`src/rtl/multicycle_control_fsm.sv`:
```
// Multi-cycle RV32I main control FSM. Steps each instruction through
// fetch/decode/execute/memory/write-back states and drives the datapath
// strobes. Also provides an illegal-opcode trap and a retired-instruction counter.
module multicycle_control_fsm #(
    parameter int unsigned USE_MEM_READY = 1,
    parameter int unsigned ENABLE_JUMPS  = 1,
    parameter int unsigned CNT_W         = 32
) (
    input  logic             clk,
    input  logic             rst_n,
    input  logic [6:0]       opcode,
    input  logic             mem_ready,
    output logic             pc_write,
    output logic             pc_write_cond,
    output logic [1:0]       pc_source,
    output logic             ir_write,
    output logic             iord,
    output logic             mem_read,
    output logic             mem_write,
    output logic             mem_to_reg,
    output logic             reg_write,
    output logic [1:0]       alu_src_a,
    output logic [1:0]       alu_src_b,
    output logic [1:0]       alu_op,
    output logic             illegal,
    output logic [3:0]       state,
    output logic [CNT_W-1:0] instr_retired
);

    typedef enum logic [3:0] {
        StIdle     = 4'd0,
        StFetch    = 4'd1,
        StDecode   = 4'd2,
        StMemAddr  = 4'd3,
        StMemRead  = 4'd4,
        StMemWb    = 4'd5,
        StMemWrite = 4'd6,
        StExecute  = 4'd7,
        StAluWb    = 4'd8,
        StBranch   = 4'd9,
        StJal      = 4'd10,
        StJalr     = 4'd11,
        StUpper    = 4'd12,
        StTrap     = 4'd15
    } state_e;

    localparam logic [6:0] OpLoad   = 7'b0000011;
    localparam logic [6:0] OpStore  = 7'b0100011;
    localparam logic [6:0] OpReg    = 7'b0110011;
    localparam logic [6:0] OpImm    = 7'b0010011;
    localparam logic [6:0] OpBranch = 7'b1100011;
    localparam logic [6:0] OpJal    = 7'b1101111;
    localparam logic [6:0] OpJalr   = 7'b1100111;
    localparam logic [6:0] OpLui    = 7'b0110111;
    localparam logic [6:0] OpAuipc  = 7'b0010111;

    // Latched instruction class: distinguishes load/store and LUI/AUIPC.
    localparam logic [1:0] ClsLoad  = 2'd0;
    localparam logic [1:0] ClsStore = 2'd1;
    localparam logic [1:0] ClsLui   = 2'd2;
    localparam logic [1:0] ClsAuipc = 2'd3;

    state_e           state_q, state_d;
    logic [1:0]       cls_q, cls_d;
    logic             imm_q, imm_d;
    logic [CNT_W-1:0] cnt_q, cnt_d;
    logic             ready;
    logic             jumps_ok;
    logic             retire;

    assign ready    = (USE_MEM_READY != 0) ? mem_ready : 1'b1;
    assign jumps_ok = (ENABLE_JUMPS != 0);

    // State, latched opcode class and retired counter registers.
    always_ff @(posedge clk or negedge rst_n) begin
        if (!rst_n) begin
            state_q <= StIdle;
            cls_q   <= ClsLoad;
            imm_q   <= 1'b0;
            cnt_q   <= '0;
        end else begin
            state_q <= state_d;
            cls_q   <= cls_d;
            imm_q   <= imm_d;
            cnt_q   <= cnt_d;
        end
    end

    // Next-state, class latch and retire-count logic.
    always_comb begin
        state_d = state_q;
        cls_d   = cls_q;
        imm_d   = imm_q;
        retire  = 1'b0;
        case (state_q)
            StIdle:  state_d = StFetch;
            StFetch: if (ready) state_d = StDecode;
            StDecode: begin
                imm_d = (opcode == OpImm);
                case (opcode)
                    OpStore: cls_d = ClsStore;
                    OpLui:   cls_d = ClsLui;
                    OpAuipc: cls_d = ClsAuipc;
                    default: cls_d = ClsLoad;
                endcase
                case (opcode)
                    OpLoad, OpStore: state_d = StMemAddr;
                    OpReg, OpImm:    state_d = StExecute;
                    OpBranch:        state_d = StBranch;
                    OpJal:           state_d = jumps_ok ? StJal : StTrap;
                    OpJalr:          state_d = jumps_ok ? StJalr : StTrap;
                    OpLui, OpAuipc:  state_d = jumps_ok ? StUpper : StTrap;
                    default:         state_d = StTrap;
                endcase
            end
            StMemAddr:  state_d = (cls_q == ClsStore) ? StMemWrite : StMemRead;
            StMemRead:  if (ready) state_d = StMemWb;
            StMemWb: begin
                state_d = StFetch;
                retire  = 1'b1;
            end
            StMemWrite: begin
                if (ready) begin
                    state_d = StFetch;
                    retire  = 1'b1;
                end
            end
            StExecute: state_d = StAluWb;
            StAluWb, StBranch, StJal, StJalr, StUpper: begin
                state_d = StFetch;
                retire  = 1'b1;
            end
            StTrap:  state_d = StTrap;
            default: state_d = StIdle;
        endcase
        cnt_d = retire ? cnt_q + CNT_W'(1) : cnt_q;
    end

    // Datapath strobes decoded from the current state (FETCH also uses ready).
    always_comb begin
        pc_write      = 1'b0;
        pc_write_cond = 1'b0;
        pc_source     = 2'd0;
        ir_write      = 1'b0;
        iord          = 1'b0;
        mem_read      = 1'b0;
        mem_write     = 1'b0;
        mem_to_reg    = 1'b0;
        reg_write     = 1'b0;
        alu_src_a     = 2'd0;
        alu_src_b     = 2'd0;
        alu_op        = 2'b00;
        illegal       = 1'b0;
        case (state_q)
            StFetch: begin
                mem_read  = 1'b1;
                alu_src_b = 2'd1;
                ir_write  = ready;
                pc_write  = ready;
            end
            StDecode: begin
                // ALUOut <= old PC + imm, used later by branch/JAL targets.
                alu_src_a = 2'd2;
                alu_src_b = 2'd2;
            end
            StMemAddr: begin
                alu_src_a = 2'd1;
                alu_src_b = 2'd2;
            end
            StMemRead: begin
                mem_read = 1'b1;
                iord     = 1'b1;
            end
            StMemWb: begin
                reg_write  = 1'b1;
                mem_to_reg = 1'b1;
            end
            StMemWrite: begin
                mem_write = 1'b1;
                iord      = 1'b1;
            end
            StExecute: begin
                alu_src_a = 2'd1;
                alu_src_b = imm_q ? 2'd2 : 2'd0;
                alu_op    = 2'b10;
            end
            StAluWb: reg_write = 1'b1;
            StBranch: begin
                alu_src_a     = 2'd1;
                alu_op        = 2'b01;
                pc_write_cond = 1'b1;
                pc_source     = 2'd1;
            end
            StJal: begin
                reg_write = 1'b1;
                alu_src_a = 2'd2;
                alu_src_b = 2'd1;
                pc_write  = 1'b1;
                pc_source = 2'd1;
            end
            StJalr: begin
                reg_write = 1'b1;
                alu_src_a = 2'd2;
                alu_src_b = 2'd1;
                pc_write  = 1'b1;
                pc_source = 2'd2;
            end
            StUpper: begin
                alu_src_a = (cls_q == ClsLui) ? 2'd3 : 2'd2;
                alu_src_b = 2'd2;
                reg_write = 1'b1;
            end
            StTrap:  illegal = 1'b1;
            default: ;
        endcase
    end

    assign state         = state_q;
    assign instr_retired = cnt_q;

endmodule

```
`config.mk`:
```
export PLATFORM = ihp-sg13g2
export DESIGN_NAME = multicycle_control_fsm
export DESIGN_NICKNAME = d
export VERILOG_FILES = /design/src/rtl/multicycle_control_fsm.sv
export SDC_FILE = /design/constraint.sdc
export NUM_CORES = 1
export LEC_CHECK = 0
export ABC_AREA = 1
export BUFFER_PORTS_ARGS = -buffer_cell sg13g2_buf_2
export CORE_MARGIN = 35
export CORE_UTILIZATION = 55
export DETAILED_ROUTE_END_ITERATION = 8
export PLACE_DENSITY = 0.85
export SYNTH_ARGS = -nofsm -noshare
export SYNTH_HDL_FRONTEND = slang
export SYNTH_SLANG_ARGS = --single-unit
```
`constraint.sdc`:
```
create_clock -name clk -period 4.15 [get_ports clk]
set_clock_uncertainty 0.1 [all_clocks]
set_input_delay 0 -clock clk [delete_from_list [all_inputs] [get_ports clk]]
set_output_delay 0 -clock clk [all_outputs]
set_load 0.05 [all_outputs]
```
==> reports/qor.csv, run 1 <==
stage;metric;value;unit
cts;cts.sinks;39;
timing;hold_violations;0;
power_and_ir_drop;sw_frac_of_total;0.366;
synth;synth_top_area_cell;dfrbpq_1;
synth;syn_area_per_cell;15.9;um^2
synth;syn-num-nets;237;
final_layout;final_util;0.730;
grt;grt_pass1_wl;12.1;mm
drt;drc;0;
power_and_ir_drop;p_int;0.821;mW
final_layout;fin_cells;310;
drt;wl;8.05;mm
flow_run;drv_cap;0;
grt;grt_pass1_vias;1751;
cts;cts_buffers;9;
placed_design;dp_hpwl;6.68;mm
critical_path;critPathArrivalTime;2.15;ns
final_layout;layout-drive-gt1-share;0.258;
drt;drt-pass1-iter-count;4;
grt;track_usage;0.0486;
floorplanning;initial_core_util;0.592;
final_layout;area_growth_syn_to_layout;23.4;%
timing;setup_violations;0;
cts;cts_setup_buffers;0;
synth;ys.flop_type;dfrbpq_1;
drt;antenna_left;0;
drt;vias_per_cell;5.51;
final_layout;final_cell_mix;buf_2 (62), dfrbpq_1 (39), inv_1 (32);
timing;fin_crit_sh;0.522;
final_layout;antennaDiodeCount;0;
timing;fin_crit;2.17;ns
synth;yosys_warnings;1;
timing;fmax;0.462;GHz
power_and_ir_drop;clkPwrFrac;0.122;
critical_path;cp.required;4.13;ns
power_and_ir_drop;peakVddDrop;1.76;mV
synth;synth_top_cell_area_share;0.529;
critical_path;worstSetupEndpointType;flop;
drt;vias;1708;
timing;maxSlewViolCount;0;
placed_design;place_inst;292;
hold_path;hp-class;primary input to flop;
cts;clockBufferDepth;2;
floorplanning;io_pins;63;
timing;drv_fanout;0;
drt;wl_per_cell;26.0;um
power_and_ir_drop;powerDensity;290;mW/mm^2
power_and_ir_drop;power.leakage;125;nW
final_layout;nFillCells;310;
floorplanning;die_y;151;um
grt;antenna_found_initial;0;
critical_path;path_class;flop to flop;
floorplanning;die_x;151;um
placed_design;routabilityCongestion;0.500;
outcome;outcome;complete, no violations;
cts;cts_tree;done;
floorplanning;core_area;0.00610;mm^2
timing;tightest_slew;0.321;ns
timing;finalSetupTns;0;ns
synth;yosysSeqAreaShare;0.529;
synth;synth_cell_types;26;
grt;grt_max_degree;9;
synth;ys_seq_elements;39;
critical_path;worstSetupStartpointType;flop;
cts;htreeDepth;3;
drt;drt_iter0_markers;136;
grt;grt_overflow;0;
timing;maxSlewHeadroom;0.872;
synth;synth.area.top_cells;dfrbpq_1 (53%), xnor2_1 (6.0%), nand2_1 (5.6%), nor2_1 (5.2%), inv_1 (4.7%);
power_and_ir_drop;switching_power;0.473;mW
power_and_ir_drop;p_comb_frac;0.386;
floorplanning;tapCellCount;0;
floorplanning;row_count;20;
final_layout;final_common_cell;buf_2;
cts;cts_root_buffer;buf_4;
synth;synth_area;0.00361;mm^2
placed_design;io_buffers;62;
critical_path;crit_path_max_fanout;7;
timing;rsz0062_at_grt;false;
power_and_ir_drop;power_frac_seq;0.492;
cts;path_clk_slew;0.04;ns
synth;syn_inst;227;
timing;whs;0.0477;ns
final_layout;layout.nets;321;
floorplanning;die_area;0.0228;mm^2
cts;clock_latency;0.21;ns
flip-flops by register name (all words and copies together), names as in the netlist:
signal,cells
state,4
instr_retired,32
cls_q,2
imm_q,1
cell type report:
type,count,area (um^2),area share
inverter,32,180,0.0403
multi-input combinational,154,1500,0.336
timing repair buffer,75,729,0.164
clock inverter,1,5.44,0.00122
clock buffer,9,131,0.0293
sequential,39,1910,0.429
per-layer routing:
metal | track usage | wire, um
Metal5 | 0 | 35
Metal4 | 0 | 97
Metal3 | 0.0695 | 3070
Metal2 | 0.131 | 4850
kinds of logic (layout without fill, tap and decap cells):
family | after synthesis | after routing | synth area share
and+or+nand+nor | 105 | 105 | 0.254
DFF | 39 | 39 | 0.529
buffers and inverters | 34 | 117 | 0.0558
AOI/OAI and AO/OA | 26 | 26 | 0.0683
xor gates and xnor gates | 23 | 23 | 0.0925
power by group through the flow:
| stage | clock, mW | sequential [mW] | combinational (mW) |
|---|---|---|---|
| 2_1_floorplan | 0 | 0.711 | 0.280 |
| 3_3_place_gp | 0 | 0.639 | 0.487 |
| 3_5_place_dp | 0 | 0.642 | 0.492 |
| 4_1_cts | 0.161 | 0.636 | 0.505 |
| 5_1_grt | 0.173 | 0.641 | 0.541 |
| 6_report | 0.158 | 0.636 | 0.500 |
synthesized netlist by cell type, types with 3 or more instances:
cell type  number
dfrbpq_1       39
inv_1          31
nand2_1        28
nor2_1         26
xnor2_1        15
a21oi_1        14
nand3_1        14
nor2b_1         9
xor2_1          8
nand4_1         7
o21ai_1         7
nor3_1          5
a22oi_1         4
and3_1          3
nor3_2          3
final timing paths:
kind | from | to | slack [ns] | depth (start not counted)
worst max-delay path | state[2]$_DFFE_PN0P_ | instr_retired[21]$_DFFE_PN0P_ | 1.98 | 10
worst min-delay path | opcode[3] | imm_q$_DFFE_PN0P_ | 0.05 | 6
worst max register to register | state[2]$_DFFE_PN0P_ | instr_retired[21]$_DFFE_PN0P_ | 1.98 | 10
worst min register to register | instr_retired[31]$_DFFE_PN0P_ | instr_retired[31]$_DFFE_PN0P_ | 0.18 | 1
max in group asynchronous | rst_n | instr_retired[11]$_DFFE_PN0P_ | 3.13 | 4
min in group asynchronous | rst_n | instr_retired[23]$_DFFE_PN0P_ | 0.29 | 2
metrics by stage:
step	power, mW	setup slack, ns	instance area [um^2]
floorplan	0.991	2.17	3610
global placement	1.13	2.15	4190
detailed placement	1.13	1.99	4190
CTS	1.30	1.97	4450
global route	1.35	1.76	4450
finish	1.29	1.98	4450
repair_timing:
item                                    CTS  global route
resized for setup                         0             0
endpoints found under the setup margin    0             0
hold endpoints to repair                 10             0
hold buffers                              8             0
critical path, stage by stage, from the launching register on:
cell	delay, ns
dfrbpq_1	0.28
inv_4	0.06
nor2_2	0.11
nand2_2	0.09
nand3_1	0.14
nand4_1	0.26
nor3_2	0.21
nand4_1	0.33
nor3_2	0.21
nand3_1	0.14
a21oi_1	0.10
(Power assumes the default switching activity.)
==> run 2: changes to the inputs <==
CORE_UTILIZATION = 52   (was 55)
PLACE_DENSITY = 0.81   (was 0.85)
clock period = 2.1 ns   (was 4.15 ns; I/O delays follow)
==> run 2 against run 1 <==
Against the previous run:
- first-iteration DRC count grew 4.4%
- core utilization shrank 4.8 points
- worst setup slack lost 1.8 ns
- die area grew 3.1%
- register-to-register slack lost 1.8 ns
- cell area grew 1.0%
- critical path depth grew 1
- total power grew 98%
- maximum frequency grew 14%
- sequential share of layout area shrank 0.43 points
- critical path type unchanged
- largest power group unchanged
==> reports/qor.csv, run 2 (synthesis gave the netlist of run 1 again) <==
stage;metric;value;unit;change
timing;finalSetupTns;0;ns;unchanged
placed_design;dp_slack;0.146;ns;-1.84 ns
final_layout;layout-drive-gt1-share;0.254;;-0.00410
grt;grt_overflow;0;;unchanged
grt;track_usage;0.0462;;-0.00238
hold_path;holdPathStages;6;;unchanged
timing;fin_crit_sh;0.908;;+0.386
drt;antenna_left;0;;unchanged
final_layout;antennaDiodeCount;0;;unchanged
timing;maxSlewViolCount;0;;unchanged
floorplanning;io_pins;63;;unchanged
hold_path;min_to;cls_q[1]$_DFFE_PN0P_;;
floorplanning;tapCellCount;0;;unchanged
final_layout;nFillCells;325;;+4.8%
grt;grt_max_degree;9;;unchanged
critical_path;worstSetupEndpointType;flop;;
floorplanning;core_area;0.00659;mm^2;+8.1%
placed_design;routabilityCongestion;0.490;;-2.0%
grt;grt_pass1_vias;1800;;+2.8%
power_and_ir_drop;peakVddDrop;2.77;mV;+58%
timing;setup_violations;0;;unchanged
drt;drt-pass1-iter-count;4;;unchanged
timing;maxSlewHeadroom;0.898;;+0.0260
final_layout;multiInputGateArea;0.00150;mm^2;unchanged
cts;clock_latency;0.22;ns;about the same
drt;wl;7.97;mm;-1.1%
cts;htreeDepth;3;;unchanged
flow_run;drv_cap;0;;unchanged
power_and_ir_drop;power;2.56;mW;+98%
timing;tightest_slew;0.255;ns;-0.0653 ns
hold_path;hp-class;primary input to flop;;
final_layout;seqCellArea;0.00191;mm^2;unchanged
drt;vias_per_cell;5.53;;+0.37%
timing;drv_fanout;0;;unchanged
final_layout;final_cell_mix;buf_2 (62), dfrbpq_1 (39), inv_1 (32);;
timing;rsz0062_at_grt;false;;
floorplanning;row_count;21;;+5.0%
floorplanning;die_y;153;um;+1.5%
critical_path;reg2reg_from;state[2]$_DFFE_PN0P_;;
outcome;outcome;complete, no violations;;
power_and_ir_drop;power.leakage;158;nW;+26%
placed_design;io_buffers;62;;unchanged
final_layout;layout.nets;326;;+1.6%
timing;hold_violations;0;;unchanged
drt;drc;0;;unchanged
floorplanning;die_area;0.0235;mm^2;+3.1%
final_layout;stdcell_area;0.00450;mm^2;+1.0%
final_layout;final_common_cell;buf_2;;
hold_path;hold_path_startpoint;opcode[3];;
grt;antenna_found_initial;0;;unchanged
critical_path;cp.required;2.11;ns;-2.02 ns
drt;wl_per_cell;25.3;um;-2.7%
cts;cts_tree;done;;
critical_path;rr_endpoint;instr_retired[20]$_DFFE_PN0P_;;
timing;fin_crit;1.91;ns;-0.260 ns
floorplanning;die_x;153;um;+1.5%
critical_path;reg2regPathDepth;11;;+1
timing;setup_slack;0.193;ns;-1.79 ns
drt;drt_iter0_markers;142;;+4.4%
drt;vias;1742;;+2.0%
critical_path;crit_path_max_fanout;7;;unchanged
placed_design;dp_hpwl;6.53;mm;-2.3%
final_layout;largest_reg_flops;32;;unchanged
floorplanning;initial_core_util;0.547;;-0.0445
final_layout;area_growth_syn_to_layout;24.6;%;
cts;path_clk_slew;0.04;ns;about the same
power_and_ir_drop;powerDensity;570;mW/mm^2;+96%
timing;fmax;0.524;GHz;+14%
critical_path;path_class;flop to flop;;
critical_path;critPathArrivalTime;1.91;ns;-0.24 ns
final_layout;fin_cells;315;;+1.6%
cts;cts_root_buffer;buf_4;;
critical_path;r2r_slack;0.19;ns;-1.79 ns
placed_design;place_inst;294;;+0.68%
cts;cts.sinks;39;;unchanged
grt;grt_pass1_wl;12.3;mm;+1.5%
cts;clockBufferDepth;2;;unchanged
cts;cts_buffers;9;;unchanged
critical_path;worstSetupStartpointType;flop;;
placed_design;postPlaceCellArea;0.00420;mm^2;+0.35%
==> run 2: cell types whose count changed in the layout (fill, tap and decap cells not counted) <==
cell	previous run	this run
buf_1	5	9
dlygate4sd3_1	8	9
==> run 2: worst max path at each step <==
stage                               from                       endpoint  slack (ns)  depth (start not counted)
global placement    state[2]$_DFFE_PN0P_  instr_retired[24]$_DFFE_PN0P_        0.29                         11
floorplan           state[2]$_DFFE_PN0P_  instr_retired[23]$_DFFE_PN0P_        0.12                         11
detailed placement  state[2]$_DFFE_PN0P_  instr_retired[23]$_DFFE_PN0P_        0.15                         10
CTS                 state[2]$_DFFE_PN0P_  instr_retired[23]$_DFFE_PN0P_        0.13                         10
finish              state[2]$_DFFE_PN0P_  instr_retired[20]$_DFFE_PN0P_        0.19                         11
global route        state[3]$_DFFE_PN0P_  instr_retired[21]$_DFFE_PN0P_        0.04                         11
==> run 2: power by group <==
part	internal, mW	total [mW]	switching [mW]
combinational	0.296	0.994	0.698
sequential	1.17	1.26	0.0844
clock	0.158	0.313	0.155
total	1.63	2.56	0.937
==> run 2: area by class of cell <==
class,instances,share of cell area
repair buffers,80,0.172
clock inverters,1,0.00121
flip-flops and latches,39,0.425
multi-input cells,154,0.333
inverters,32,0.0399
clock buffers,9,0.0290
==> run 2: critical path, stage by stage (launching register included) <==
cell      delay, ns
dfrbpq_1       0.27
inv_4          0.06
nor2_2         0.11
nand2_2        0.09
nand3_1        0.08
nand4_1        0.20
nor3_2         0.20
nand4_1        0.17
buf_1          0.13
nor3_2         0.13
nand3_1        0.13
nor2b_1        0.10
==> run 2: timing repair <==
item | in CTS | in global routing
hold endpoints to repair | 10 | 0
hold buffers | 9 | 0
resized for setup | 0 | 0
endpoints found under the setup margin | 0 | 5
setup buffers | 0 | 2
==> run 2: metrics by stage <==
| step | hold slack (ns) | util |
|---|---|---|
| final | 0.0208 | 0.682 |
| after CTS | 0.00923 | 0.680 |
| after global placement | 0.101 | 0.637 |
| after detailed placement | 0.102 | 0.637 |
| after global routing | 0.0461 | 0.682 |
| after floorplan | -0.00299 | - |
==> run 2: routing by layer <==
layer | up-vias | track usage | wire length, um
Metal5 | - | 0 | 2
Metal4 | 2 | 0 | 185
Metal3 | 22 | 0.0658 | 3110
Metal2 | 782 | 0.125 | 4670
Metal1 | 936 | - | -
==> run 3: changes to the inputs <==
==> constraint.sdc (replaced) <==
create_clock -name clk -period 2.1 [get_ports clk]
set_clock_uncertainty 0.1 [all_clocks]
set_input_delay 0.42 -clock clk [delete_from_list [all_inputs] [get_ports clk]]
set_output_delay 0.42 -clock clk [all_outputs]
set_load 0.05 [all_outputs]
==> run 3 against run 2 <==
Against the previous run:
- cell count decreased by 3.2%
- flip-flop and latch count unchanged
- core utilization decreased by 2.2 points
- hold slack improved by 0.17 ns
- critical path type unchanged
==> reports/qor.csv, run 3 (synthesis gave the netlist of run 1 again) <==
stage;metric;value;unit;change
timing;fmax;0.530;GHz;+1.1%
cts;path_clk_slew;0.04;ns;about the same
final_layout;largest_reg_flops;32;;unchanged
floorplanning;row_count;21;;unchanged
final_layout;final_common_cell;buf_2;;
grt;grt_overflow;0;;unchanged
cts;cts_tree;done;;
floorplanning;core_area;0.00659;mm^2;unchanged
critical_path;critPathArrivalTime;1.89;ns;-0.02 ns
timing;drv_fanout;0;;unchanged
critical_path;cp.required;2.10;ns;about the same
hold_path;hp-class;flop to flop;;
placed_design;routabilityCongestion;0.488;;-0.29%
grt;grt_max_degree;9;;unchanged
cts;hold_buffers;0;;-9
drt;drc;0;;unchanged
drt;vias_per_cell;5.35;;-3.3%
cts;cts.sinks;39;;unchanged
timing;finalSetupTns;0;ns;unchanged
timing;maxSlewViolCount;0;;unchanged
timing;tightest_slew;0.227;ns;-0.0281 ns
power_and_ir_drop;peakVddDrop;4.38;mV;+58%
final_layout;area_growth_syn_to_layout;20.6;%;
final_layout;layout-drive-gt1-share;0.266;;+0.0116
critical_path;path_class;flop to flop;;
timing;fin_crit;1.89;ns;-0.0214 ns
floorplanning;die_area;0.0235;mm^2;unchanged
final_layout;final_cell_mix;buf_2 (62), dfrbpq_1 (39), inv_1 (32);;
power_and_ir_drop;power;2.52;mW;-1.5%
floorplanning;initial_core_util;0.547;;unchanged
power_and_ir_drop;power.leakage;165;nW;+4.0%
timing;setup_slack;0.214;ns;+0.0214 ns
timing;fin_crit_sh;0.898;;-0.0102
final_layout;antennaDiodeCount;0;;unchanged
placed_design;dp_hpwl;6.49;mm;-0.55%
floorplanning;tapCellCount;0;;unchanged
placed_design;dp_slack;0.0978;ns;-0.0484 ns
timing;rsz0062_at_grt;false;;
drt;drt-pass1-iter-count;4;;unchanged
final_layout;nFillCells;333;;+2.5%
drt;wl;7.56;mm;-5.1%
power_and_ir_drop;powerDensity;580;mW/mm^2;+1.8%
critical_path;worstSetupStartpointType;flop;;
drt;drt_iter0_markers;121;;-15%
cts;htreeDepth;3;;unchanged
timing;hold_violations;0;;unchanged
flow_run;drv_cap;0;;unchanged
drt;wl_per_cell;24.8;um;-2.0%
cts;cts_resized;0;;unchanged
grt;grt_pass1_vias;1705;;-5.3%
critical_path;r2r_slack;0.21;ns;+0.02 ns
outcome;outcome;complete, no violations;;
floorplanning;die_x;153;um;unchanged
timing;maxSlewHeadroom;0.909;;+0.0112
drt;vias;1631;;-6.4%
critical_path;crit_path_max_fanout;7;;unchanged
final_layout;layout.nets;316;;-3.1%
cts;cts_buffers;9;;unchanged
grt;grt_pass1_wl;11.5;mm;-6.3%
timing;setup_violations;0;;unchanged
critical_path;worstSetupEndpointType;flop;;
floorplanning;die_y;153;um;unchanged
placed_design;io_buffers;62;;unchanged
grt;track_usage;0.0438;;-0.00235
cts;clockBufferDepth;2;;unchanged
grt;antenna_found_initial;0;;unchanged
drt;antenna_left;0;;unchanged
cts;cts_root_buffer;buf_4;;
cts;clock_latency;0.22;ns;about the same
floorplanning;io_pins;63;;unchanged
## run 3: power breakdown
part / switching, mW / internal, mW
logic: 0.690 / 0.275
registers: 0.0823 / 1.17
clock network: 0.147 / 0.158
## run 3: repair_timing
| item | in CTS | in global routing |
|---|---|---|
| setup endpoints to repair | 0 | 5 |
| hold endpoints to repair | 0 | 0 |
| setup buffers | 0 | 1 |
## run 3: worst paths after layout
| path | cells after the start | start | endpoint |
|---|---|---|---|
| setup / recovery | 12 | state[2]$_DFFE_PN0P_ | instr_retired[24]$_DFFE_PN0P_ |
| hold / removal | 1 | instr_retired[31]$_DFFE_PN0P_ | instr_retired[31]$_DFFE_PN0P_ |
| setup reg to reg | 12 | state[2]$_DFFE_PN0P_ | instr_retired[24]$_DFFE_PN0P_ |
| hold reg to reg | 1 | instr_retired[31]$_DFFE_PN0P_ | instr_retired[31]$_DFFE_PN0P_ |
| max in group asynchronous | 3 | rst_n | instr_retired[15]$_DFFE_PN0P_ |
| min in group asynchronous | 1 | rst_n | instr_retired[28]$_DFFE_PN0P_ |
## run 3: layout make-up
cell class	count	area (um^2)	share of cell area
Clock buffer	9	131	0.0300
Clock inverter	1	5.44	0.00125
Inverter	32	180	0.0413
Multi-Input combinational cell	154	1500	0.344
Sequential cell	39	1910	0.439
Timing Repair Buffer	70	628	0.144
## run 3: layer usage
metal	routed length, um	GRT usage	vias to the layer above
Metal1	-	-	919
Metal2	4590	0.117	692
Metal3	2860	0.0639	20
Metal4	102	0	0
Metal5	0	0	-
## run 3: critical path, stage by stage (launching register included)
cell      delay [ns]
dfrbpq_1        0.28
inv_4           0.06
nor2_2          0.11
nand2_2         0.09
nand3_1         0.08
nand4_1         0.19
nor3_2          0.19
nand4_1         0.16
buf_4           0.12
nor3_2          0.17
nand2_2         0.10
nor2_1          0.09
a21oi_1         0.04
## run 3: through the flow
step / hold WS, ns / std cells / util / instance area, um^2
4_1_cts: 0.185 / 304 / 0.658 / 4340
3_5_place_dp: 0.172 / 294 / 0.637 / 4200
2_1_floorplan: 0.169 / 227 / - / 3610
3_3_place_gp: 0.170 / 294 / 0.637 / 4200
6_report: 0.186 / 305 / 0.660 / 4350
5_1_grt: 0.203 / 305 / 0.660 / 4350
